This run uses the ASAP7 PDK with modified .lib files. The gates' delay, capacitance and power values were changed, so the results differ from those of the original ASAP7. The other PDK files (.lef, .gds, wire RC) are unchanged.

`config.mk`:
```
export PLATFORM = asap7
export DESIGN_NAME = ifm_row_fetcher
export DESIGN_NICKNAME = d
export VERILOG_FILES = /design/src/rtl/ifm_row_fetcher_pkg.sv /design/src/rtl/ifm_row_fetcher.sv
export SDC_FILE = /design/constraint.sdc
export NUM_CORES = 1
export LEC_CHECK = 0
export BUFFER_PORTS_ARGS = -buffer_cell BUFx4_ASAP7_75t_R
export CORE_MARGIN = 2
export CORE_UTILIZATION = 45
export CORNER = TC
export DETAILED_ROUTE_END_ITERATION = 8
export PLACE_DENSITY = 0.66
export RECOVER_POWER = 100
export SLEW_MARGIN = 10
export SYNTH_ARGS = -nofsm -noshare
export SYNTH_HDL_FRONTEND = slang
export SYNTH_SLANG_ARGS = --single-unit
export TC_NLDM_LIB_FILES = /design/modified/asap7sc7p5t_AO_RVT_TT_nldm_211120.lib /design/modified/asap7sc7p5t_INVBUF_RVT_TT_nldm_220122.lib /design/modified/asap7sc7p5t_OA_RVT_TT_nldm_211120.lib /design/modified/asap7sc7p5t_SIMPLE_RVT_TT_nldm_211120.lib /design/modified/asap7sc7p5t_SEQ_RVT_TT_nldm_220123.lib
```
`constraint.sdc`:
```
# times in ps, capacitances in fF
create_clock -name clk -period 1470 [get_ports clk]
set_clock_uncertainty 10 [all_clocks]
set_input_delay 220.5 -clock clk [delete_from_list [all_inputs] [get_ports clk]]
set_output_delay 220.5 -clock clk [all_outputs]
set_load 1 [all_outputs]
```
`src/rtl/ifm_row_fetcher_pkg.sv`:
```
// ifm_row_fetcher_pkg: shared types and default widths for the IFM row fetcher.
// Provides the FSM state encoding, the one-hot row-buffer select helper and
// fallbacks for the controller_params.vh defines (W_SIZE, W_CHANNEL, IFM_DW).
// Optional feature macro used by the fetcher: ROW_FETCH_ZERO_PAD_EN.

`ifndef W_SIZE
`define W_SIZE 10
`endif
`ifndef W_CHANNEL
`define W_CHANNEL 10
`endif
`ifndef IFM_DW
`define IFM_DW 32
`endif

package ifm_row_fetcher_pkg;

   localparam int W_SIZE_DEF    = `W_SIZE;
   localparam int W_CHANNEL_DEF = `W_CHANNEL;
   localparam int IFM_DW_DEF    = `IFM_DW;

   typedef enum logic [2:0] {
      ST_IDLE  = 3'd0,
      ST_PREP  = 3'd1,
      ST_READ  = 3'd2,
      ST_DRAIN = 3'd3,
      ST_DONE  = 3'd4
   } state_t;

   // Buffer index 3 selects no buffer at all.
   function automatic logic [2:0] buf_onehot(input logic [1:0] b);
      logic [2:0] oh;
      oh = 3'b000;
      case (b)
         2'd0:    oh = 3'b001;
         2'd1:    oh = 3'b010;
         2'd2:    oh = 3'b100;
         default: oh = 3'b000;
      endcase
      return oh;
   endfunction

endpackage

```
`src/rtl/ifm_row_fetcher.sv`:
```
// ifm_row_fetcher: copies one input-feature-map row (width*channel words) from
// the IFM buffer into one of three row buffers, one word per cycle.
// Ports: clk/rstn; q_width/q_height/q_channel tile geometry; m_req_load/row/buf
// request; o_req_done/o_busy status; o_ifm_rd_addr/i_ifm_rd_data IFM read port
// (1-cycle read latency); o_rb_we (one-hot)/o_rb_addr/o_rb_data row-buffer write.
// Latency: request cycle 0, writes cycles 3..2+N, done pulse cycle 3+N.
// Optional macro ROW_FETCH_ZERO_PAD_EN: rows at or beyond q_height are written
// as N zero words instead of being skipped.

module ifm_row_fetcher
   import ifm_row_fetcher_pkg::*;
#(
   parameter int W_SIZE    = W_SIZE_DEF,
   parameter int W_CHANNEL = W_CHANNEL_DEF,
   parameter int IFM_DW    = IFM_DW_DEF,
   parameter int IFM_AW    = 16,
   parameter int ROW_AW    = 11,
   parameter int ROW_DEPTH = 1536
)(
   input  logic                 clk,
   input  logic                 rstn,
   input  logic [W_SIZE-1:0]    q_width,
   input  logic [W_SIZE-1:0]    q_height,
   input  logic [W_CHANNEL-1:0] q_channel,
   input  logic                 m_req_load,
   input  logic [W_SIZE-1:0]    m_req_row,
   input  logic [1:0]           m_req_buf,
   output logic                 o_req_done,
   output logic                 o_busy,
   output logic [IFM_AW-1:0]    o_ifm_rd_addr,
   input  logic [IFM_DW-1:0]    i_ifm_rd_data,
   output logic [2:0]           o_rb_we,
   output logic [ROW_AW-1:0]    o_rb_addr,
   output logic [IFM_DW-1:0]    o_rb_data
);

   // Products are formed wide enough never to overflow, then truncated.
   localparam int                PW      = W_SIZE + W_CHANNEL + IFM_AW;
   localparam logic [IFM_AW-1:0] DEPTH_W = IFM_AW'(ROW_DEPTH);

   state_t                state_q, state_d;
   logic [W_SIZE-1:0]     row_q, width_q, height_q;
   logic [W_CHANNEL-1:0]  chan_q;
   logic [1:0]            buf_q;
   logic [IFM_AW-1:0]     n_q, base_q, k_q;
   logic                  pad_q;
   logic                  wr_vld_q;
   logic [ROW_AW-1:0]     wr_addr_q;

   logic [IFM_AW-1:0]     n_raw, n_clamp, base_calc;
   logic                  row_oob, skip, pad_d, last_k;

   // Row stride uses the unclamped (truncated) word count; only the copy
   // length is limited to the row buffer depth.
   assign n_raw     = IFM_AW'(PW'(width_q) * PW'(chan_q));
   assign n_clamp   = (n_raw > DEPTH_W) ? DEPTH_W : n_raw;
   assign base_calc = IFM_AW'(PW'(row_q) * PW'(n_raw));
   assign row_oob   = (row_q >= height_q);
   assign last_k    = (k_q == (n_q - IFM_AW'(1)));

`ifdef ROW_FETCH_ZERO_PAD_EN
   assign skip  = (n_clamp == '0) || (buf_q == 2'd3);
   assign pad_d = row_oob;
`else
   assign skip  = (n_clamp == '0) || (buf_q == 2'd3) || row_oob;
   assign pad_d = 1'b0;
`endif

   // State register
   always_ff @(posedge clk or negedge rstn) begin
      if (!rstn) state_q <= ST_IDLE;
      else       state_q <= state_d;
   end

   // Next-state logic
   always_comb begin
      state_d = state_q;
      case (state_q)
         ST_IDLE:  if (m_req_load) state_d = ST_PREP;
         ST_PREP:  state_d = skip ? ST_DONE : ST_READ;
         ST_READ:  if (last_k) state_d = ST_DRAIN;
         ST_DRAIN: state_d = ST_DONE;
         ST_DONE:  state_d = ST_IDLE;
         default:  state_d = ST_IDLE;
      endcase
   end

   // Request latch, address counter and one-stage write pipeline
   always_ff @(posedge clk or negedge rstn) begin
      if (!rstn) begin
         row_q     <= '0;
         width_q   <= '0;
         height_q  <= '0;
         chan_q    <= '0;
         buf_q     <= '0;
         n_q       <= '0;
         base_q    <= '0;
         k_q       <= '0;
         pad_q     <= 1'b0;
         wr_vld_q  <= 1'b0;
         wr_addr_q <= '0;
      end else begin
         if (state_q == ST_IDLE && m_req_load) begin
            row_q    <= m_req_row;
            width_q  <= q_width;
            height_q <= q_height;
            chan_q   <= q_channel;
            buf_q    <= m_req_buf;
         end
         if (state_q == ST_PREP) begin
            n_q    <= n_clamp;
            base_q <= base_calc;
            pad_q  <= pad_d;
            k_q    <= '0;
         end else if (state_q == ST_READ) begin
            k_q <= k_q + IFM_AW'(1);
         end
         // Read data for address k returns next cycle, so the write for k
         // is issued one cycle behind the read.
         wr_vld_q  <= (state_q == ST_READ);
         wr_addr_q <= ROW_AW'(k_q);
      end
   end

   // Outputs
   always_comb begin
      o_busy        = (state_q != ST_IDLE);
      o_req_done    = (state_q == ST_DONE);
      o_ifm_rd_addr = '0;
      if (state_q == ST_READ && !pad_q) o_ifm_rd_addr = base_q + k_q;
      o_rb_we   = wr_vld_q ? buf_onehot(buf_q) : 3'b000;
      o_rb_addr = wr_vld_q ? wr_addr_q : '0;
      o_rb_data = (wr_vld_q && !pad_q) ? i_ifm_rd_data : '0;
   end

endmodule

```
`asap7_excerpts/config.mk`:
```
# From asap7/config.mk (excerpt)
# A value set with ?= is a default, which the design's own settings replace.
export DONT_USE_CELLS          = *x1p*_ASAP7* *xp*_ASAP7*
export DONT_USE_CELLS          += SDF* ICG*
export MIN_ROUTING_LAYER       ?= M2
export MIN_CLK_ROUTING_LAYER   ?= M4
export MAX_ROUTING_LAYER       ?= M7
```
`asap7_excerpts/tech.lef`:
```
# From asap7/lef/asap7_tech_1x_201209.lef (excerpt)
LAYER M2
  TYPE ROUTING ;
  DIRECTION HORIZONTAL ;
  WIDTH 0.018 ;
  PITCH 0.045 0.036 ;
END M2
LAYER M3
  TYPE ROUTING ;
  DIRECTION VERTICAL ;
  PITCH 0.036 ;
  WIDTH 0.018 ;
END M3
LAYER M4
  TYPE ROUTING ;
  DIRECTION HORIZONTAL ;
  PITCH 0.048 ;
  WIDTH 0.024 ;
END M4
LAYER M5
  TYPE ROUTING ;
  DIRECTION VERTICAL ;
  PITCH 0.048 ;
  WIDTH 0.024 ;
END M5
LAYER M6
  TYPE ROUTING ;
  DIRECTION HORIZONTAL ;
  PITCH 0.064 ;
  WIDTH 0.032 ;
END M6
LAYER M7
  TYPE ROUTING ;
  DIRECTION VERTICAL ;
  PITCH 0.064 ;
  WIDTH 0.032 ;
  TYPE ROUTING ;
  DIRECTION VERTICAL ;
END M7
# From asap7/lef/asap7sc7p5t_28_R_1x_220121a.lef (excerpt)
SITE asap7sc7p5t
  CLASS CORE ;
  SIZE 0.054 BY 0.270 ;
END asap7sc7p5t
```
`asap7_excerpts/setRC.tcl`:
```
# From asap7/setRC.tcl (excerpt)
# kohm/um and fF/um, for estimates until the routed wires are extracted.
set_layer_rc -layer M2 -resistance 4.62311E-02 -capacitance 1.84542E-01
set_layer_rc -layer M3 -resistance 3.63251E-02 -capacitance 1.53955E-01
set_layer_rc -layer M4 -resistance 2.03083E-02 -capacitance 1.89434E-01
set_layer_rc -layer M5 -resistance 1.93005E-02 -capacitance 1.71593E-01
set_layer_rc -layer M6 -resistance 1.18619E-02 -capacitance 1.76146E-01
set_layer_rc -layer M7 -resistance 1.25311E-02 -capacitance 1.47030E-01
set_wire_rc -signal -resistance 3.23151E-02 -capacitance 1.73323E-01
set_wire_rc -clock -resistance 5.13971E-02 -capacitance 1.44549E-01
```
`asap7_excerpts/modified/cells.lib`:
```
/* modified .lib (not the original values) */
/* Excerpt of the modified library that the flow read. Cells: for some kinds of gate, the type with
   the most total area after synthesis of the first run. It also covers part of the worst setup path
   after layout of the first run. Some of that path's arcs have their delay table, with only the
   index points near the path's slews and loads. Of an arc's conditions, only those that set its
   delay on the path are kept. The other tables are samples, cut to their first index points. Units
   and nominal conditions, the same in each file, are given once. Everything else is left out. */
/* /design/modified/asap7sc7p5t_AO_RVT_TT_nldm_211120.lib (modified) */
library (asap7sc7p5t_AO_RVT_TT_nldm_211120) {
  delay_model : table_lookup;
  capacitive_load_unit (1,ff);
  leakage_power_unit : "1pW";
  time_unit : "1ps";
  voltage_unit : "1V";
  nom_voltage : 0.7;
  lu_table_template (delay_template_7x7_x1) {
    variable_1 : input_net_transition;
    variable_2 : total_output_net_capacitance;
  }
  cell (AO21x1_ASAP7_75t_R) {
    area : 0.08748;
    leakage_power () {
      value : 131.04;
    }
    pin (Y) {
      direction : output;
      function : "(A1 * A2) + (B)";
      timing () {
        related_pin : "A1";
        timing_sense : positive_unate;
        timing_type : combinational;
        cell_rise (delay_template_7x7_x1) {
          index_1 ("5, 10, 20");
          index_2 ("0.72, 1.44");
          values ( \
            "13.2945, 15.9039", \
            "14.1779, 16.786", \
            "15.8006, 18.4114" \
          );
        }
      }
    }
    pin (A1) {
      direction : input;
      capacitance : 0.739513;
    }
    pin (A2) {
      direction : input;
      capacitance : 0.758127;
    }
    pin (B) {
      direction : input;
      capacitance : 0.75908;
    }
  }
}
/* /design/modified/asap7sc7p5t_INVBUF_RVT_TT_nldm_220122.lib (modified) */
library (asap7sc7p5t_INVBUF_RVT_TT_nldm_211120) {
  lu_table_template (delay_template_7x7_x1) {
    variable_1 : input_net_transition;
    variable_2 : total_output_net_capacitance;
  }
  cell (BUFx2_ASAP7_75t_R) {
    area : 0.0729;
    leakage_power () {
      value : 151.433;
    }
    pin (Y) {
      direction : output;
      function : "A";
      timing () {
        related_pin : "A";
        timing_sense : positive_unate;
        timing_type : combinational;
        cell_rise (delay_template_7x7_x1) {
          index_1 ("5, 10, 20");
          index_2 ("1.44, 2.88");
          values ( \
            "18.1674, 21.7244", \
            "20.0745, 23.5567", \
            "23.5402, 27.0459" \
          );
        }
      }
    }
    pin (A) {
      direction : input;
      capacitance : 0.780047;
    }
  }
  cell (INVx1_ASAP7_75t_R) {
    area : 0.04374;
    leakage_power () {
      value : 59.8558;
    }
    pin (Y) {
      direction : output;
      function : "!A";
      timing () {
        related_pin : "A";
        timing_sense : negative_unate;
        timing_type : combinational;
        cell_rise (delay_template_7x7_x1) {
          index_1 ("20, 40");
          index_2 ("0.72, 1.44, 2.88, 5.76");
          values ( \
            "7.88338, 10.3826, 14.3919, 22.0711", \
            "10.6691, 14.075, 19.2005, 27.1741" \
          );
        }
      }
    }
    pin (A) {
      direction : input;
      capacitance : 0.936091;
    }
  }
}
/* /design/modified/asap7sc7p5t_OA_RVT_TT_nldm_211120.lib (modified) */
library (asap7sc7p5t_OA_RVT_TT_nldm_211120) {
  lu_table_template (delay_template_7x7_x1) {
    variable_1 : input_net_transition;
    variable_2 : total_output_net_capacitance;
  }
  cell (OA21x2_ASAP7_75t_R) {
    area : 0.10206;
    leakage_power () {
      value : 270.289;
    }
    pin (Y) {
      direction : output;
      function : "(A1 * B) + (A2 * B)";
    }
    pin (A1) {
      direction : input;
      capacitance : 0.804292;
    }
    pin (A2) {
      direction : input;
      capacitance : 0.848092;
    }
    pin (B) {
      direction : input;
      capacitance : 0.830348;
    }
  }
  cell (OA31x2_ASAP7_75t_R) {
    area : 0.2187;
    pin (Y) {
      direction : output;
      function : "(A1 * B1) + (A2 * B1) + (A3 * B1)";
      timing () {
        related_pin : "A2";
        timing_sense : positive_unate;
        timing_type : combinational;
        cell_rise (delay_template_7x7_x1) {
          index_1 ("10, 20");
          index_2 ("1.44, 2.88");
          values ( \
            "19.1768, 21.9456", \
            "21.3365, 24.0908" \
          );
        }
      }
    }
    pin (A1) {
      direction : input;
      capacitance : 1.27855;
    }
    pin (A2) {
      direction : input;
      capacitance : 1.28516;
    }
    pin (A3) {
      direction : input;
      capacitance : 1.54228;
    }
    pin (B1) {
      direction : input;
      capacitance : 0.72761;
    }
  }
}
/* /design/modified/asap7sc7p5t_SIMPLE_RVT_TT_nldm_211120.lib (modified) */
library (asap7sc7p5t_SIMPLE_RVT_TT_nldm_211120) {
  lu_table_template (delay_template_7x7_x1) {
    variable_1 : input_net_transition;
    variable_2 : total_output_net_capacitance;
  }
  power_lut_template (power_template_7x7_x1) {
    variable_1 : input_transition_time;
    variable_2 : total_output_net_capacitance;
  }
  cell (AND2x2_ASAP7_75t_R) {
    area : 0.08748;
    leakage_power () {
      value : 326.533;
    }
    pin (Y) {
      direction : output;
      function : "(A * B)";
    }
    pin (A) {
      direction : input;
      capacitance : 0.66699;
    }
    pin (B) {
      direction : input;
      capacitance : 0.726324;
    }
  }
  cell (AND3x1_ASAP7_75t_R) {
    area : 0.08748;
    pin (Y) {
      direction : output;
      function : "(A * B * C)";
      timing () {
        related_pin : "C";
        timing_sense : positive_unate;
        timing_type : combinational;
        cell_fall (delay_template_7x7_x1) {
          index_1 ("10, 20, 40");
          index_2 ("1.44, 2.88");
          values ( \
            "15.2085, 19.0028", \
            "17.8453, 21.6485", \
            "22.1566, 26.0569" \
          );
        }
      }
    }
    pin (A) {
      direction : input;
      capacitance : 0.813862;
    }
    pin (B) {
      direction : input;
      capacitance : 0.763161;
    }
    pin (C) {
      direction : input;
      capacitance : 0.76216;
    }
  }
  cell (FAx1_ASAP7_75t_R) {
    area : 0.20412;
    leakage_power () {
      value : 358.599;
    }
    pin (CON) {
      direction : output;
      function : "(!A * !B) + (!A * !CI) + (!B * !CI)";
      internal_power () {
        related_pin : "CI";
        when : "(!A * B)";
        rise_power (power_template_7x7_x1) {
          index_1 ("5, 10, 20");
          index_2 ("0.72, 1.44, 2.88");
          values ( \
            "0.275963, 0.277035, 0.27805", \
            "0.274011, 0.274955, 0.276203", \
            "0.268055, 0.270916, 0.272686" \
          );
        }
      }
    }
    pin (SN) {
      direction : output;
      function : "(A * B * !CI) + (A * !B * CI) + (!A * B * CI) + (!A * !B * !CI)";
      timing () {
        related_pin : "A";
        timing_sense : positive_unate;
        timing_type : combinational;
        when : "(!B * CI)";
        cell_rise (delay_template_7x7_x1) {
          index_1 ("10, 20");
          index_2 ("2.88, 5.76, 11.52");
          values ( \
            "45.6332, 76.6593, 138.605", \
            "47.1867, 78.2715, 140.164" \
          );
        }
      }
    }
    pin (A) {
      direction : input;
      capacitance : 2.06446;
    }
    pin (B) {
      direction : input;
      capacitance : 2.25628;
    }
    pin (CI) {
      direction : input;
      capacitance : 1.68874;
    }
  }
  cell (NAND2x1_ASAP7_75t_R) {
    area : 0.08748;
    leakage_power () {
      value : 196.156;
    }
    pin (Y) {
      direction : output;
      function : "(!A) + (!B)";
    }
    pin (A) {
      direction : input;
      capacitance : 1.24763;
    }
    pin (B) {
      direction : input;
      capacitance : 1.24782;
    }
  }
  cell (NAND3x1_ASAP7_75t_R) {
    area : 0.16038;
    pin (Y) {
      direction : output;
      function : "(!A) + (!B) + (!C)";
      timing () {
        related_pin : "A";
        timing_sense : negative_unate;
        timing_type : combinational;
        cell_rise (delay_template_7x7_x1) {
          index_1 ("10, 20");
          index_2 ("0.72, 1.44, 2.88");
          values ( \
            "12.9485, 16.6085, 23.4137", \
            "16.7732, 20.5675, 27.273" \
          );
        }
      }
    }
    pin (A) {
      direction : input;
      capacitance : 1.62991;
    }
    pin (B) {
      direction : input;
      capacitance : 1.58802;
    }
    pin (C) {
      direction : input;
      capacitance : 1.52208;
    }
  }
  cell (NOR2x1_ASAP7_75t_R) {
    area : 0.08748;
    leakage_power () {
      value : 91.9103;
    }
    pin (Y) {
      direction : output;
      function : "(!A * !B)";
      timing () {
        related_pin : "A";
        timing_sense : negative_unate;
        timing_type : combinational;
        cell_fall (delay_template_7x7_x1) {
          index_1 ("80, 160, 320");
          index_2 ("2.88, 5.76");
          values ( \
            "36.6644, 49.308", \
            "49.7265, 67.0331", \
            "67.5558, 91.0512" \
          );
        }
      }
      internal_power () {
        related_pin : "B";
        rise_power (power_template_7x7_x1) {
          index_1 ("5, 10, 20");
          index_2 ("0.72, 1.44, 2.88");
          values ( \
            "0.312471, 0.318595, 0.322995", \
            "0.302565, 0.311987, 0.314601", \
            "0.295762, 0.300784, 0.306362" \
          );
        }
      }
    }
    pin (A) {
      direction : input;
      capacitance : 1.36185;
    }
    pin (B) {
      direction : input;
      capacitance : 1.38336;
    }
  }
  cell (OR2x2_ASAP7_75t_R) {
    area : 0.08748;
    leakage_power () {
      value : 283.852;
    }
    pin (Y) {
      direction : output;
      function : "(A) + (B)";
    }
    pin (A) {
      direction : input;
      capacitance : 0.592859;
    }
    pin (B) {
      direction : input;
      capacitance : 0.609294;
    }
  }
  cell (OR3x1_ASAP7_75t_R) {
    area : 0.08748;
    pin (Y) {
      direction : output;
      function : "(A) + (B) + (C)";
      timing () {
        related_pin : "B";
        timing_sense : positive_unate;
        timing_type : combinational;
        cell_rise (delay_template_7x7_x1) {
          index_1 ("10, 20, 40");
          index_2 ("0.72, 1.44, 2.88");
          values ( \
            "10.2722, 12.2975, 16.152", \
            "12.2736, 14.313, 18.1771", \
            "15.0135, 17.0733, 20.9729" \
          );
        }
      }
    }
    pin (A) {
      direction : input;
      capacitance : 0.692066;
    }
    pin (B) {
      direction : input;
      capacitance : 0.647083;
    }
    pin (C) {
      direction : input;
      capacitance : 0.647417;
    }
  }
  cell (TIEHIx1_ASAP7_75t_R) {
    area : 0.04374;
    leakage_power () {
      value : 1.13111;
    }
    pin (H) {
      direction : output;
      function : "1";
    }
  }
  cell (XNOR2x2_ASAP7_75t_R) {
    area : 0.16038;
    leakage_power () {
      value : 475.439;
    }
    pin (Y) {
      direction : output;
      function : "(A * B) + (!A * !B)";
      timing () {
        related_pin : "B";
        timing_sense : positive_unate;
        timing_type : combinational;
        when : "A";
        cell_rise (delay_template_7x7_x1) {
          index_1 ("40, 80, 160");
          index_2 ("1.44, 2.88");
          values ( \
            "38.3018, 42.7125", \
            "47.7269, 52.2251", \
            "60.6581, 65.4261" \
          );
        }
      }
    }
    pin (A) {
      direction : input;
      capacitance : 1.43953;
    }
    pin (B) {
      direction : input;
      capacitance : 1.39172;
    }
  }
}
/* /design/modified/asap7sc7p5t_SEQ_RVT_TT_nldm_220123.lib (modified) */
library (asap7sc7p5t_SEQ_RVT_TT_nldm_220123) {
  lu_table_template (delay_template_7x7) {
    variable_1 : input_net_transition;
    variable_2 : total_output_net_capacitance;
  }
  power_lut_template (passive_power_template_7x1) {
    variable_1 : input_transition_time;
  }
  cell (DFFASRHQNx1_ASAP7_75t_R) {
    area : 0.37908;
    leakage_power () {
      value : 369.35;
    }
    pin (QN) {
      direction : output;
      function : "IQN";
      timing () {
        related_pin : "CLK";
        timing_sense : non_unate;
        timing_type : rising_edge;
        cell_rise (delay_template_7x7) {
          index_1 ("20, 40");
          index_2 ("11.52, 23.04");
          values ( \
            "70.5224, 100.323", \
            "74.1325, 104.035" \
          );
        }
      }
    }
    pin (CLK) {
      direction : input;
      capacitance : 0.486044;
      internal_power () {
        when : "(!D * !RESETN * !SETN * !QN)";
        rise_power (passive_power_template_7x1) {
          index_1 ("5, 10");
          values ( \
            "0.352458, 0.348623" \
          );
        }
      }
    }
    pin (D) {
      direction : input;
      capacitance : 0.589763;
    }
    pin (RESETN) {
      direction : input;
      capacitance : 0.776779;
    }
    pin (SETN) {
      direction : input;
      capacitance : 1.13342;
    }
    ff (IQN,IQNN) {
      clear : "!SETN";
      clocked_on : "CLK";
      next_state : "!D";
      preset : "!RESETN";
    }
  }
}
```
# results with the modified .lib
== Use of the excerpt's cells after synthesis of the first run ==
Cells by type
  DFFASRHQNx1: count 100, area 37.908 um^2
  FAx1: count 130, area 26.536 um^2
  NOR2x1: count 223, area 19.508 um^2
  XNOR2x2: count 95, area 15.236 um^2
  INVx1: count 232, area 10.148 um^2
  AND2x2: count 76, area 6.648 um^2
  AO21x1: count 61, area 5.336 um^2
  BUFx2: count 72, area 5.249 um^2
  OR2x2: count 45, area 3.937 um^2
  AND3x1: count 44, area 3.849 um^2
  OR3x1: count 37, area 3.237 um^2
  OA21x2: count 25, area 2.552 um^2
  NAND2x1: count 25, area 2.187 um^2
  NAND3x1: count 4, area 0.642 um^2
  OA31x2: count 2, area 0.437 um^2
  TIEHIx1: count 1, area 0.044 um^2
  other types (25): count 169, area 23.488 um^2
  total: count 1341, area 166.941 um^2

== Cell delays on the worst setup path of the routed design of the first run ==
Extracted parasitics: loads include the wires, and delays are computed at the effective capacitance, not at the whole load.
Start of the path
  path kind: flip-flop to flip-flop
  clock arrival at the launching flip-flop: 77.0 ps
Arc by arc
  DFFASRHQNx1: pins CLK -> QN, edge in and out rise -> rise, input wire delay 0.0 ps, input slew 30.9 ps, output load 20.61 fF, cell delay 94.5 ps, output arrival 171.5 ps
  NOR2x1: pins A -> Y, edge in and out rise -> fall, input wire delay 3.6 ps, input slew 130.1 ps, output load 4.65 fF, cell delay 54.2 ps, output arrival 229.3 ps
  XNOR2x2: pins A -> Y, edge in and out fall -> rise, input wire delay 0.5 ps, input slew 62.6 ps, output load 1.42 fF, cell delay 46.5 ps, output arrival 276.3 ps
  XNOR2x2: pins B -> Y, edge in and out rise -> fall, input wire delay 0.1 ps, input slew 15.3 ps, output load 2.08 fF, cell delay 44.8 ps, output arrival 321.2 ps
  FAx1: pins A -> SN, edge in and out fall -> fall, input wire delay 0.0 ps, input slew 17.0 ps, output load 0.98 fF, cell delay 28.1 ps, output arrival 349.3 ps
  INVx1: pins A -> Y, edge in and out fall -> rise, input wire delay 0.1 ps, input slew 20.7 ps, output load 2.21 fF, cell delay 12.6 ps, output arrival 362.0 ps
  FAx1: pins A -> SN, edge in and out rise -> fall, input wire delay 0.2 ps, input slew 16.6 ps, output load 1.08 fF, cell delay 29.2 ps, output arrival 391.4 ps
  INVx1: pins A -> Y, edge in and out fall -> rise, input wire delay 0.1 ps, input slew 22.6 ps, output load 2.07 fF, cell delay 12.7 ps, output arrival 404.1 ps
  FAx1: pins A -> SN, edge in and out rise -> rise, input wire delay 0.0 ps, input slew 16.1 ps, output load 6.25 fF, cell delay 81.7 ps, output arrival 485.9 ps
  XNOR2x2: pins B -> Y, edge in and out rise -> rise, input wire delay 0.7 ps, input slew 115.4 ps, output load 2.74 fF, cell delay 57.5 ps, output arrival 544.1 ps
  XNOR2x2: pins B -> Y, edge in and out rise -> fall, input wire delay 0.3 ps, input slew 23.7 ps, output load 1.96 fF, cell delay 46.7 ps, output arrival 591.1 ps
  OR2x2: pins B -> Y, edge in and out fall -> fall, input wire delay 0.1 ps, input slew 16.7 ps, output load 1.63 fF, cell delay 17.6 ps, output arrival 608.8 ps
  (+13 left out)
  XNOR2x2: pins A -> Y, edge in and out rise -> fall, input wire delay 0.1 ps, input slew 15.4 ps, output load 2.46 fF, cell delay 45.9 ps, output arrival 970.1 ps
  AND3x1: pins C -> Y, edge in and out fall -> fall, input wire delay 0.2 ps, input slew 18.2 ps, output load 2.37 fF, cell delay 19.7 ps, output arrival 990.0 ps
  OR3x1: pins A -> Y, edge in and out fall -> fall, input wire delay 0.1 ps, input slew 15.4 ps, output load 2.38 fF, cell delay 23.5 ps, output arrival 1013.6 ps
  NAND3x1: pins B -> Y, edge in and out fall -> rise, input wire delay 0.2 ps, input slew 15.9 ps, output load 2.13 fF, cell delay 24.9 ps, output arrival 1038.8 ps
  AND3x1: pins B -> Y, edge in and out rise -> rise, input wire delay 0.1 ps, input slew 36.8 ps, output load 2.39 fF, cell delay 29.0 ps, output arrival 1067.9 ps
  OR3x1: pins B -> Y, edge in and out rise -> rise, input wire delay 0.1 ps, input slew 21.4 ps, output load 2.31 fF, cell delay 16.8 ps, output arrival 1084.8 ps
  AND3x1: pins B -> Y, edge in and out rise -> rise, input wire delay 0.1 ps, input slew 16.0 ps, output load 2.76 fF, cell delay 26.9 ps, output arrival 1111.8 ps
  NOR3x1: pins A -> Y, edge in and out rise -> fall, input wire delay 0.2 ps, input slew 23.5 ps, output load 2.16 fF, cell delay 19.0 ps, output arrival 1131.0 ps
  OR3x1: pins C -> Y, edge in and out fall -> fall, input wire delay 0.1 ps, input slew 29.5 ps, output load 2.52 fF, cell delay 26.9 ps, output arrival 1158.0 ps
  NAND3x1: pins A -> Y, edge in and out fall -> rise, input wire delay 0.2 ps, input slew 16.7 ps, output load 2.20 fF, cell delay 22.8 ps, output arrival 1181.0 ps
  AND3x1: pins B -> Y, edge in and out rise -> rise, input wire delay 0.1 ps, input slew 38.6 ps, output load 1.37 fF, cell delay 25.7 ps, output arrival 1206.8 ps
  OA31x2: pins A2 -> Y, edge in and out rise -> rise, input wire delay 0.1 ps, input slew 14.6 ps, output load 0.62 fF, cell delay 18.6 ps, output arrival 1225.5 ps
At the end point
  arrival time: 1225.5 ps
  data required time: 1524.7 ps
  setup slack: 299.2 ps

# results with the modified .lib
==> results of run 1 <==
## routing by layer
| metal | global-route usage | vias up | wire length [um] |
|---|---|---|---|
| M1 | - | 4077 | - |
| M2 | 0.157 | 6135 | 1130 |
| M3 | 0.170 | 503 | 1800 |
| M4 | 0.0170 | 126 | 229 |
| M5 | 0.0174 | 0 | 150 |
| M6 | 0 | 0 | 0 |
| M7 | 0 | - | 0 |
## worst max path at each step
stage,startpoint,end,cells after the start
6_report,chan_q[2],base_q[15],36
5_1_grt,chan_q[2],base_q[15],36
4_1_cts,chan_q[2],base_q[15],36
3_5_place_dp,chan_q[2],base_q[15],36
3_3_place_gp,chan_q[2],base_q[15],36
2_1_floorplan,chan_q[2],base_q[15],37
## layout make-up
cell class / instances / area share
sequential: 100 / 0.204
tap: 140 / 0.0220
inverter: 232 / 0.0546
clock buffer: 13 / 0.00965
timing repair buffer: 145 / 0.0787
multi-input combinational: 932 / 0.607
clock inverter: 3 / 0.000784
tie: 100 / 0.0235
## flip-flops by register name, summed over array words and instances (netlist names)
name	cells
base_q	16
n_q	11
state_q	3
wr_addr_q	11
width_q	10
height_q	10
chan_q	10
row_q	10
buf_q	2
k_q	16
wr_vld_q	1
## placed cells by master, fill, tap and decap left out, drive strengths merged, types with 37 or more instances in the layout
master     instances
TIEHI            100
INV              235
MAJ               48
AND2              76
BUF              158
OR2               45
AND3              44
NOR2             226
XNOR2             99
OR3               37
AO21              61
DFFASRHQN        100
FA               130
## critical path: cells and delay by family (launching register included)
family                   cells  cell delay (ps)
buffers and inverters        5               61
AND/OR/NAND/NOR             13              328
AO/OA/AOI/OAI                4               77
adder cells (fa/ha/maj)      7              241
flip-flops                   1               94
XOR/XNOR                     7              337
## cells by family after synthesis
group                      synth area share
AOI/OAI and AO/OA                    0.0998
xor gates and xnor gates              0.126
adders and majority gates             0.197
buffers and inverters                0.0950
DFF                                   0.227
other                              0.000262
and+or+nand+nor                       0.255
## per-stage QoR
step	util	setup slack, ps	hold slack, ps	cell area [um^2]	instances
2_1_floorplan	-	347	30.4	171	1440
4_1_cts	0.514	295	30.4	186	1665
3_3_place_gp	0.509	323	31.3	184	1649
5_1_grt	0.513	263	31.0	186	1665
3_5_place_dp	0.509	303	31.7	184	1649
6_report	0.513	299	30.1	186	1665
==> flow_summary.json, run 1 <==
{
  "die_w_um": 23.3,
  "port_buffers": 140,
  "drcViolationCount": 0,
  "cp.required_ps": 1525,
  "crit_path_top_delay_cell": "DFFASRHQNx1",
  "fin_setup_tns_ps": 0,
  "clk_latency_ps": 78,
  "max_freq_ghz": 0.854,
  "grt_pass1_wl_mm": 5.35,
  "worstSetupPathType": "reg2reg",
  "multi_input_area_um2": 113,
  "yosys.cell_types.count": 41,
  "core_um2": 362,
  "h-tree-depth": 3,
  "hold_path_end": "height_q[5]",
  "post_cts_resized": 0,
  "cts_buffers": 9,
  "drt-pass1-iter-count": 4,
  "synth_top_area_frac": 0.227,
  "synth_area_leaders": "DFFASRHQNx1 (23%), FAx1 (16%), NOR2x1 (12%)",
  "ys_warn_count": 1,
  "syn_to_final_growth_pct": 11.4,
  "grt_pass1_vias": 10700,
  "synth_common_cells": "INVx1 (232), NOR2x1 (223), FAx1 (130)",
  "ioPinCount": 141,
  "status": "complete, no violations",
  "crit_top_cell": "FAx1",
  "hold_violations": 0,
  "die_h_um": 23.3,
  "max_stage_delay_ps": 94,
  "dp_hpwl_mm": 2.78,
  "r2r_end": "base_q[15]",
  "maxCapViolations": 0,
  "slew_violations": 0,
  "syn_inst": 1341,
  "endpoint_kind": "register",
  "antenna_left": 0,
  "wl_per_cell_um": 1.99,
  "cts_setup_buffers": 0,
  "yosysSeqAreaShare": 0.227,
  "fill_cells": 2040,
  "area.sequential_um2": 37.9,
  "critPathArrivalTime_ps": 1226,
  "slew-limit-headroom": 0.134,
  "postSynthAreaPerCell_um2": 0.124,
  "die_area_um2": 541,
  "fin_crit_ps": 1171,
  "synth_area_um2": 167,
  "num_vias": 10800,
  "ctsHoldBuffers": 0,
  "worstMarginPinSlew_ps": 277,
  "routed_wl_mm": 3.31,
  "nets": 1727,
  "cts.sinks": 100,
  "drive_above_1_share": 0.325,
  "drt-initial-drc-count": 290,
  "yosysTopAreaCell": "DFFASRHQNx1",
  "grt_usage": 0.0751,
  "viasPerCell": 6.51,
  "diodes": 0,
  "post-route-period-util": 0.796,
  "start_kind": "register",
  "synthArstFlopShare": 1.00,
  "clkTransAtPathRegs_ps": 32,
  "rr_startpoint": "chan_q[2]",
  "clockBufferDepth": 2,
  "gp_congestion": 0.558,
  "crit_fanout": 14,
  "grt_max_degree": 53,
  "rsz0062_at_grt": "no",
  "placementRows": 70,
  "cts_tree": "done",
  "cts_root_buf": "BUFx4",
  "hold_path.startpoint": "height_q[5]",
  "synthFlopType": "DFFASRHQNx1",
  "hold_depth": 1,
  "hp-class": "reg2reg",
  "r2r_cells": 36,
  "ys_ff_latch": 100,
  "overflow": 0,
  "ff2ff_setup_slack_ps": 299,
  "initial_core_util": 0.461,
  "synth_most_common_cell": "INVx1",
  "setup_violations": 0
}
Power of run 1 is left out: the tool's default activity adds up to more than one toggle a clock period on the data nets, which glitch-free logic cannot reach.
==> run 2, diff against run 1 <==
--- a/config.mk
+++ b/config.mk
@@ -5,12 +5,13 @@
 export SDC_FILE = /design/constraint.sdc
 export NUM_CORES = 1
 export LEC_CHECK = 0
+export ABC_AREA = 1
 export BUFFER_PORTS_ARGS = -buffer_cell BUFx4_ASAP7_75t_R
 export CORE_MARGIN = 2
 export CORE_UTILIZATION = 45
 export CORNER = TC
 export DETAILED_ROUTE_END_ITERATION = 8
-export PLACE_DENSITY = 0.66
+export PLACE_DENSITY = 0.68
 export RECOVER_POWER = 100
 export SLEW_MARGIN = 10
 export SYNTH_ARGS = -nofsm -noshare
==> constraint.sdc (replaced) <==
# times in ps, capacitances in fF
create_clock -name clk -period 1030 [get_ports clk]
set_clock_uncertainty 10 [all_clocks]
set_input_delay 154.5 -clock clk [delete_from_list [all_inputs] [get_ports clk]]
set_output_delay 154.5 -clock clk [all_outputs]
set_load 1 [all_outputs]
# results with the modified .lib
==> flow_summary.json, run 2 <==
{
  "drive_above_1_share": 0.319,
  "diodes": 0,
  "dp_hpwl_mm": 3.24,
  "wl_m4_um": 402,
  "rsz0062_at_grt": "yes",
  "cts_tree": "done",
  "wl_per_cell_um": 1.94,
  "synth_compound_area_frac": 0.162,
  "slew_violations": 35,
  "ys_ff_latch": 100,
  "grt_usage": 0.0802,
  "initial_core_util": 0.461,
  "yosysTopAreaCell": "DFFASRHQNx1",
  "clk_latency_ps": 80,
  "hold_path_end": "base_q[5]",
  "syn_to_final_growth_pct": 14.8,
  "worstMarginPinSlew_ps": 330,
  "pre_cts_ws_ps": -12.4,
  "rr_startpoint": "width_q[1]",
  "violations": "slew limit",
  "setup_slack_ps": 9.34,
  "critPathArrivalTime_ps": 1074,
  "clockBufferDepth": 2,
  "hold_violations": 0,
  "placementRows": 72,
  "ioPinCount": 141,
  "synth_most_common_cell": "INVx1",
  "wl_m2_mm": 1.48,
  "grt_max_degree": 53,
  "fin_crit_ps": 1021,
  "viasPerCell": 6.58,
  "synthArstFlopShare": 1.00,
  "core_um2": 383,
  "gp_congestion": 0.591,
  "placed_cells": 1893,
  "synth_area_leaders": "DFFASRHQNx1 (21%), FAx1 (15%), NOR2x1 (9.1%)",
  "place_area_um2": 200,
  "drt-initial-drc-count": 357,
  "syn_inst": 1519,
  "nets": 1979,
  "finalNonFillerCells": 1921,
  "synthFlopType": "DFFASRHQNx1",
  "cts_root_buf": "BUFx4",
  "cp.required_ps": 1083,
  "r2r_cells": 36,
  "hold_depth": 1,
  "top_regs": "base_q (16), k_q (16)",
  "stdcell_area_um2": 203,
  "grt_pass1_wl_mm": 5.98,
  "synth_xor_xnor_area_share": 0.0894,
  "synth_top_area_frac": 0.215,
  "num_vias": 12600,
  "overflow": 0,
  "routed_wl_mm": 3.73,
  "crit_path_top_delay_cell": "DFFASRHQNx1",
  "ys_warn_count": 1,
  "max_stage_delay_ps": 63,
  "wl_m3_mm": 1.79,
  "post-route-period-util": 0.991,
  "drcViolationCount": 0,
  "routed.top_layer": "M5",
  "cts.sinks": 100,
  "r2r_end": "base_q[15]",
  "cts_buffers": 9,
  "yosys.cell_types.count": 45,
  "synth-adder-area-share": 0.154,
  "setup_violations": 0,
  "h-tree-depth": 3,
  "clkTransAtPathRegs_ps": 36,
  "crit_fanout": 5,
  "maxCapViolations": 0,
  "drt-pass1-iter-count": 4,
  "grt_pass1_vias": 11800,
  "synth_comb_area_leader": "simple AND/OR/NAND/NOR gates",
  "start_kind": "register",
  "yosys.area_share.simple": 0.271,
  "port_buffers": 140,
  "die_h_um": 23.8,
  "synth_common_cells": "INVx1 (313), NOR2x1 (183), FAx1 (130)",
  "hold_path.startpoint": "base_q[5]",
  "ff2ff_setup_slack_ps": 9,
  "endpoint_kind": "register",
  "synth_area_um2": 177,
  "status": "complete, but fails checks",
  "max_freq_ghz": 0.980,
  "yosysSeqAreaShare": 0.215,
  "ctsHoldBuffers": 0,
  "crit_top_cell": "FAx1",
  "worstSetupPathType": "reg2reg",
  "die_w_um": 23.8,
  "hp-class": "reg2reg",
  "final_cell_mix": "INVx1 (312), NOR2x1 (179), BUFx4 (148), FAx1 (130), AND2x2 (119)",
  "postSynthAreaPerCell_um2": 0.116,
  "slew-limit-headroom": -0.0324,
  "layout_commonest_cell": "INVx1",
  "die_area_um2": 567,
  "antenna_left": 0
}
## run 2: cell types whose count changed after synthesis, moves of 10 or more
cell and delta:
INVx1 +81, XNOR2x2 -80, NAND2x1 +63, XOR2x2 +47
AND2x2 +44, MAJx2 -43, NOR2x1 -40, OA21x2 +39
OAI21x1 +31, AOI21x1 +28, OR2x2 -23, AND3x1 +22
BUFx2 -13, AO32x1 +10
## run 2: critical path: cells and delay by family, from the launching register on
family                     cells  cell delay [ps]
xor gates and xnor gates       7              302
and+or+nand+nor               11              202
buffers and inverters          4               50
AOI/OAI and AO/OA              7              127
DFF                            1               63
adders and majority gates      7              244
## run 2: kinds of logic after synthesis
| logic type | Yosys count |
|---|---|
| buf+inv | 382 |
| compound gates | 262 |
| fa+ha+maj | 135 |
| flops | 100 |
| xor+xnor | 98 |
| other cells | 1 |
| simple gates | 541 |
## run 2: how the worst max path moves through the flow
stage,startpoint,endpoint,depth (start not counted)
floorplan,chan_q[3],base_q[15],39
global placement,width_q[1],base_q[15],42
detailed placement,width_q[1],base_q[15],42
CTS,width_q[2],base_q[15],38
global route,width_q[1],base_q[15],36
finish,width_q[1],base_q[15],36
## run 2: what timing repair did
item | CTS | global route
endpoints found under the setup margin | 1 | 1
pin swaps | 3 | 29
setup buffers | 4 | 8
gates resized for setup | 0 | 4
## run 2: final cells by class
cell class,count,area (um^2)
multi-input combinational,1036,120
tie,100,4.37
clock inverter,4,0.335
fill,2121,180
timing repair buffer,209,20.8
clock buffer,12,1.22
inverter,316,13.9
tap,144,4.20
sequential,100,37.9
## run 2: through the flow
step	setup TNS [ps]	hold slack (ps)	utilization
floorplan	-0.396	30.2	-
global placement	0	31.7	0.522
detailed placement	-12.4	32.2	0.522
CTS	0	30.7	0.527
global route	-23.8	31.9	0.529
finish	0	30.6	0.529
## run 2: layer usage
metal	vias up	global-route usage
M4	51	0.0231
M3	751	0.159
M7	-	0
M1	4787	-
M5	0	0.0123
M2	7049	0.196
M6	0	0
Power of run 2 is left out for the same reason.
==> run 3, diff against run 2 <==
--- a/config.mk
+++ b/config.mk
@@ -8,10 +8,11 @@
 export ABC_AREA = 1
 export BUFFER_PORTS_ARGS = -buffer_cell BUFx4_ASAP7_75t_R
 export CORE_MARGIN = 2
-export CORE_UTILIZATION = 45
+export CORE_UTILIZATION = 31
 export CORNER = TC
+export CTS_BUF_LIST = BUFx8_ASAP7_75t_R BUFx16f_ASAP7_75t_R
 export DETAILED_ROUTE_END_ITERATION = 8
-export PLACE_DENSITY = 0.68
+export PLACE_DENSITY = 0.51
 export RECOVER_POWER = 100
 export SLEW_MARGIN = 10
 export SYNTH_ARGS = -nofsm -noshare
# results with the modified .lib
==> flow_summary.json, run 3 (same netlist as run 2, synthesis figures left out) <==
{
  "fin_crit_ps": 1017,
  "wl_per_cell_um": 2.07,
  "layout_commonest_cell": "INVx1",
  "clockBufferDepth": 2,
  "grt_max_degree": 58,
  "cts_tree": "done",
  "ff2ff_setup_slack_ps": 13,
  "placementRows": 87,
  "syn_to_final_growth_pct": 16.7,
  "die_area_um2": 777,
  "dp_hpwl_mm": 3.49,
  "diodes": 0,
  "h-tree-depth": 3,
  "place_area_um2": 202,
  "status": "complete, no violations",
  "ioPinCount": 141,
  "cp.required_ps": 1073,
  "endpoint_kind": "register",
  "routed_wl_mm": 4.06,
  "slew-limit-headroom": 0.0218,
  "final_cell_mix": "INVx1 (311), NOR2x1 (178), BUFx4 (139), FAx1 (130), AND2x2 (119)",
  "port_buffers": 140,
  "drt-initial-drc-count": 278,
  "cts_buffers": 9,
  "initial_core_util": 0.316,
  "grt_pass1_wl_mm": 6.46,
  "r2r_end": "base_q[15]",
  "crit_path_top_delay_cell": "DFFASRHQNx1",
  "gp_congestion": 0.570,
  "rr_startpoint": "width_q[3]",
  "worstMarginPinSlew_ps": 313,
  "viasPerCell": 6.42,
  "nets": 1993,
  "die_w_um": 27.9,
  "drive_above_1_share": 0.326,
  "grt_usage": 0.0646,
  "clk_latency_ps": 69,
  "hold_path.startpoint": "base_q[8]",
  "top_regs": "base_q (16), k_q (16)",
  "cts_root_buf": "BUFx8",
  "crit_top_cell": "FAx1",
  "hold_path_end": "base_q[8]",
  "core_um2": 559,
  "drcViolationCount": 0,
  "start_kind": "register",
  "drt-pass1-iter-count": 4,
  "max_freq_ghz": 0.984,
  "crit_fanout": 8,
  "setup_violations": 0,
  "num_vias": 12600,
  "hold_depth": 1,
  "slew_violations": 0,
  "worstSetupPathType": "reg2reg",
  "post-route-period-util": 0.987,
  "critPathArrivalTime_ps": 1060,
  "rsz0062_at_grt": "yes",
  "hold_violations": 0,
  "stdcell_area_um2": 206,
  "crit_start": "width_q[3]",
  "cts.sinks": 100,
  "r2r_cells": 39,
  "grt_pass1_vias": 12000,
  "antenna_left": 0,
  "overflow": 0,
  "maxCapViolations": 0,
  "max_stage_delay_ps": 62,
  "hp-class": "reg2reg",
  "die_h_um": 27.9,
  "clkTransAtPathRegs_ps": 23
}
-- run 3: changes by cell type in the layout (fill, tap and decap cells not counted), sizes merged --
cell  delta
BUF     +13
INV      +1
-- run 3: what timing repair did --
item / 4_1_cts / 5_1_grt
setup buffers: 9 / 9
pin swaps: 8 / 29
endpoints found under the setup margin: 1 / 1
hold buffers: 0 / 0
gates resized for setup: 0 / 9
endpoints found under the hold margin: 0 / 0
-- run 3: layer usage --
layer / track usage / wire [um]
M2: 0.154 / 1670
M3: 0.132 / 2000
M4: 0.0199 / 354
M5: 0.00708 / 35
M6: 0 / 0
M7: 0 / 0
-- run 3: how the worst max path moves through the flow --
stage,to,cells past startpoint
after CTS,base_q[15],38
after global routing,base_q[15],38
final,base_q[15],39
after global placement,base_q[15],39
after floorplan,base_q[15],39
after detailed placement,base_q[15],42
-- run 3: stage by stage --
step | worst slack, ps | util | setup TNS, ps | hold slack (ps) | instances
final | 13.4 | 0.369 | 0 | 32.9 | 1965
after global placement | 7.26 | 0.361 | 0 | 33.5 | 1931
after global routing | -21.7 | 0.369 | -21.7 | 34.3 | 1965
after detailed placement | -5.37 | 0.361 | -5.37 | 33.7 | 1931
after CTS | 2.50 | 0.367 | 0 | 33.3 | 1956
after floorplan | -0.396 | - | -0.396 | 30.2 | 1618
-- run 3: cell type report --
type	instances	area [um^2]
tie	100	4.37
sequential	100	37.9
clock buffer	11	2.22
tap	174	5.07
clock inverter	5	0.452
multi-input combinational	1036	120
fill	2852	353
timing repair buffer	223	22.1
inverter	316	14.0
-- run 3: critical path: cells and delay by family (launching register included) --
family	cells	cell delay, ps
xor+xnor	5	226
buf+inv	7	104
compound gates	8	142
simple gates	12	225
fa+ha+maj	7	224
flops	1	62
Power of run 3 is left out for the same reason.
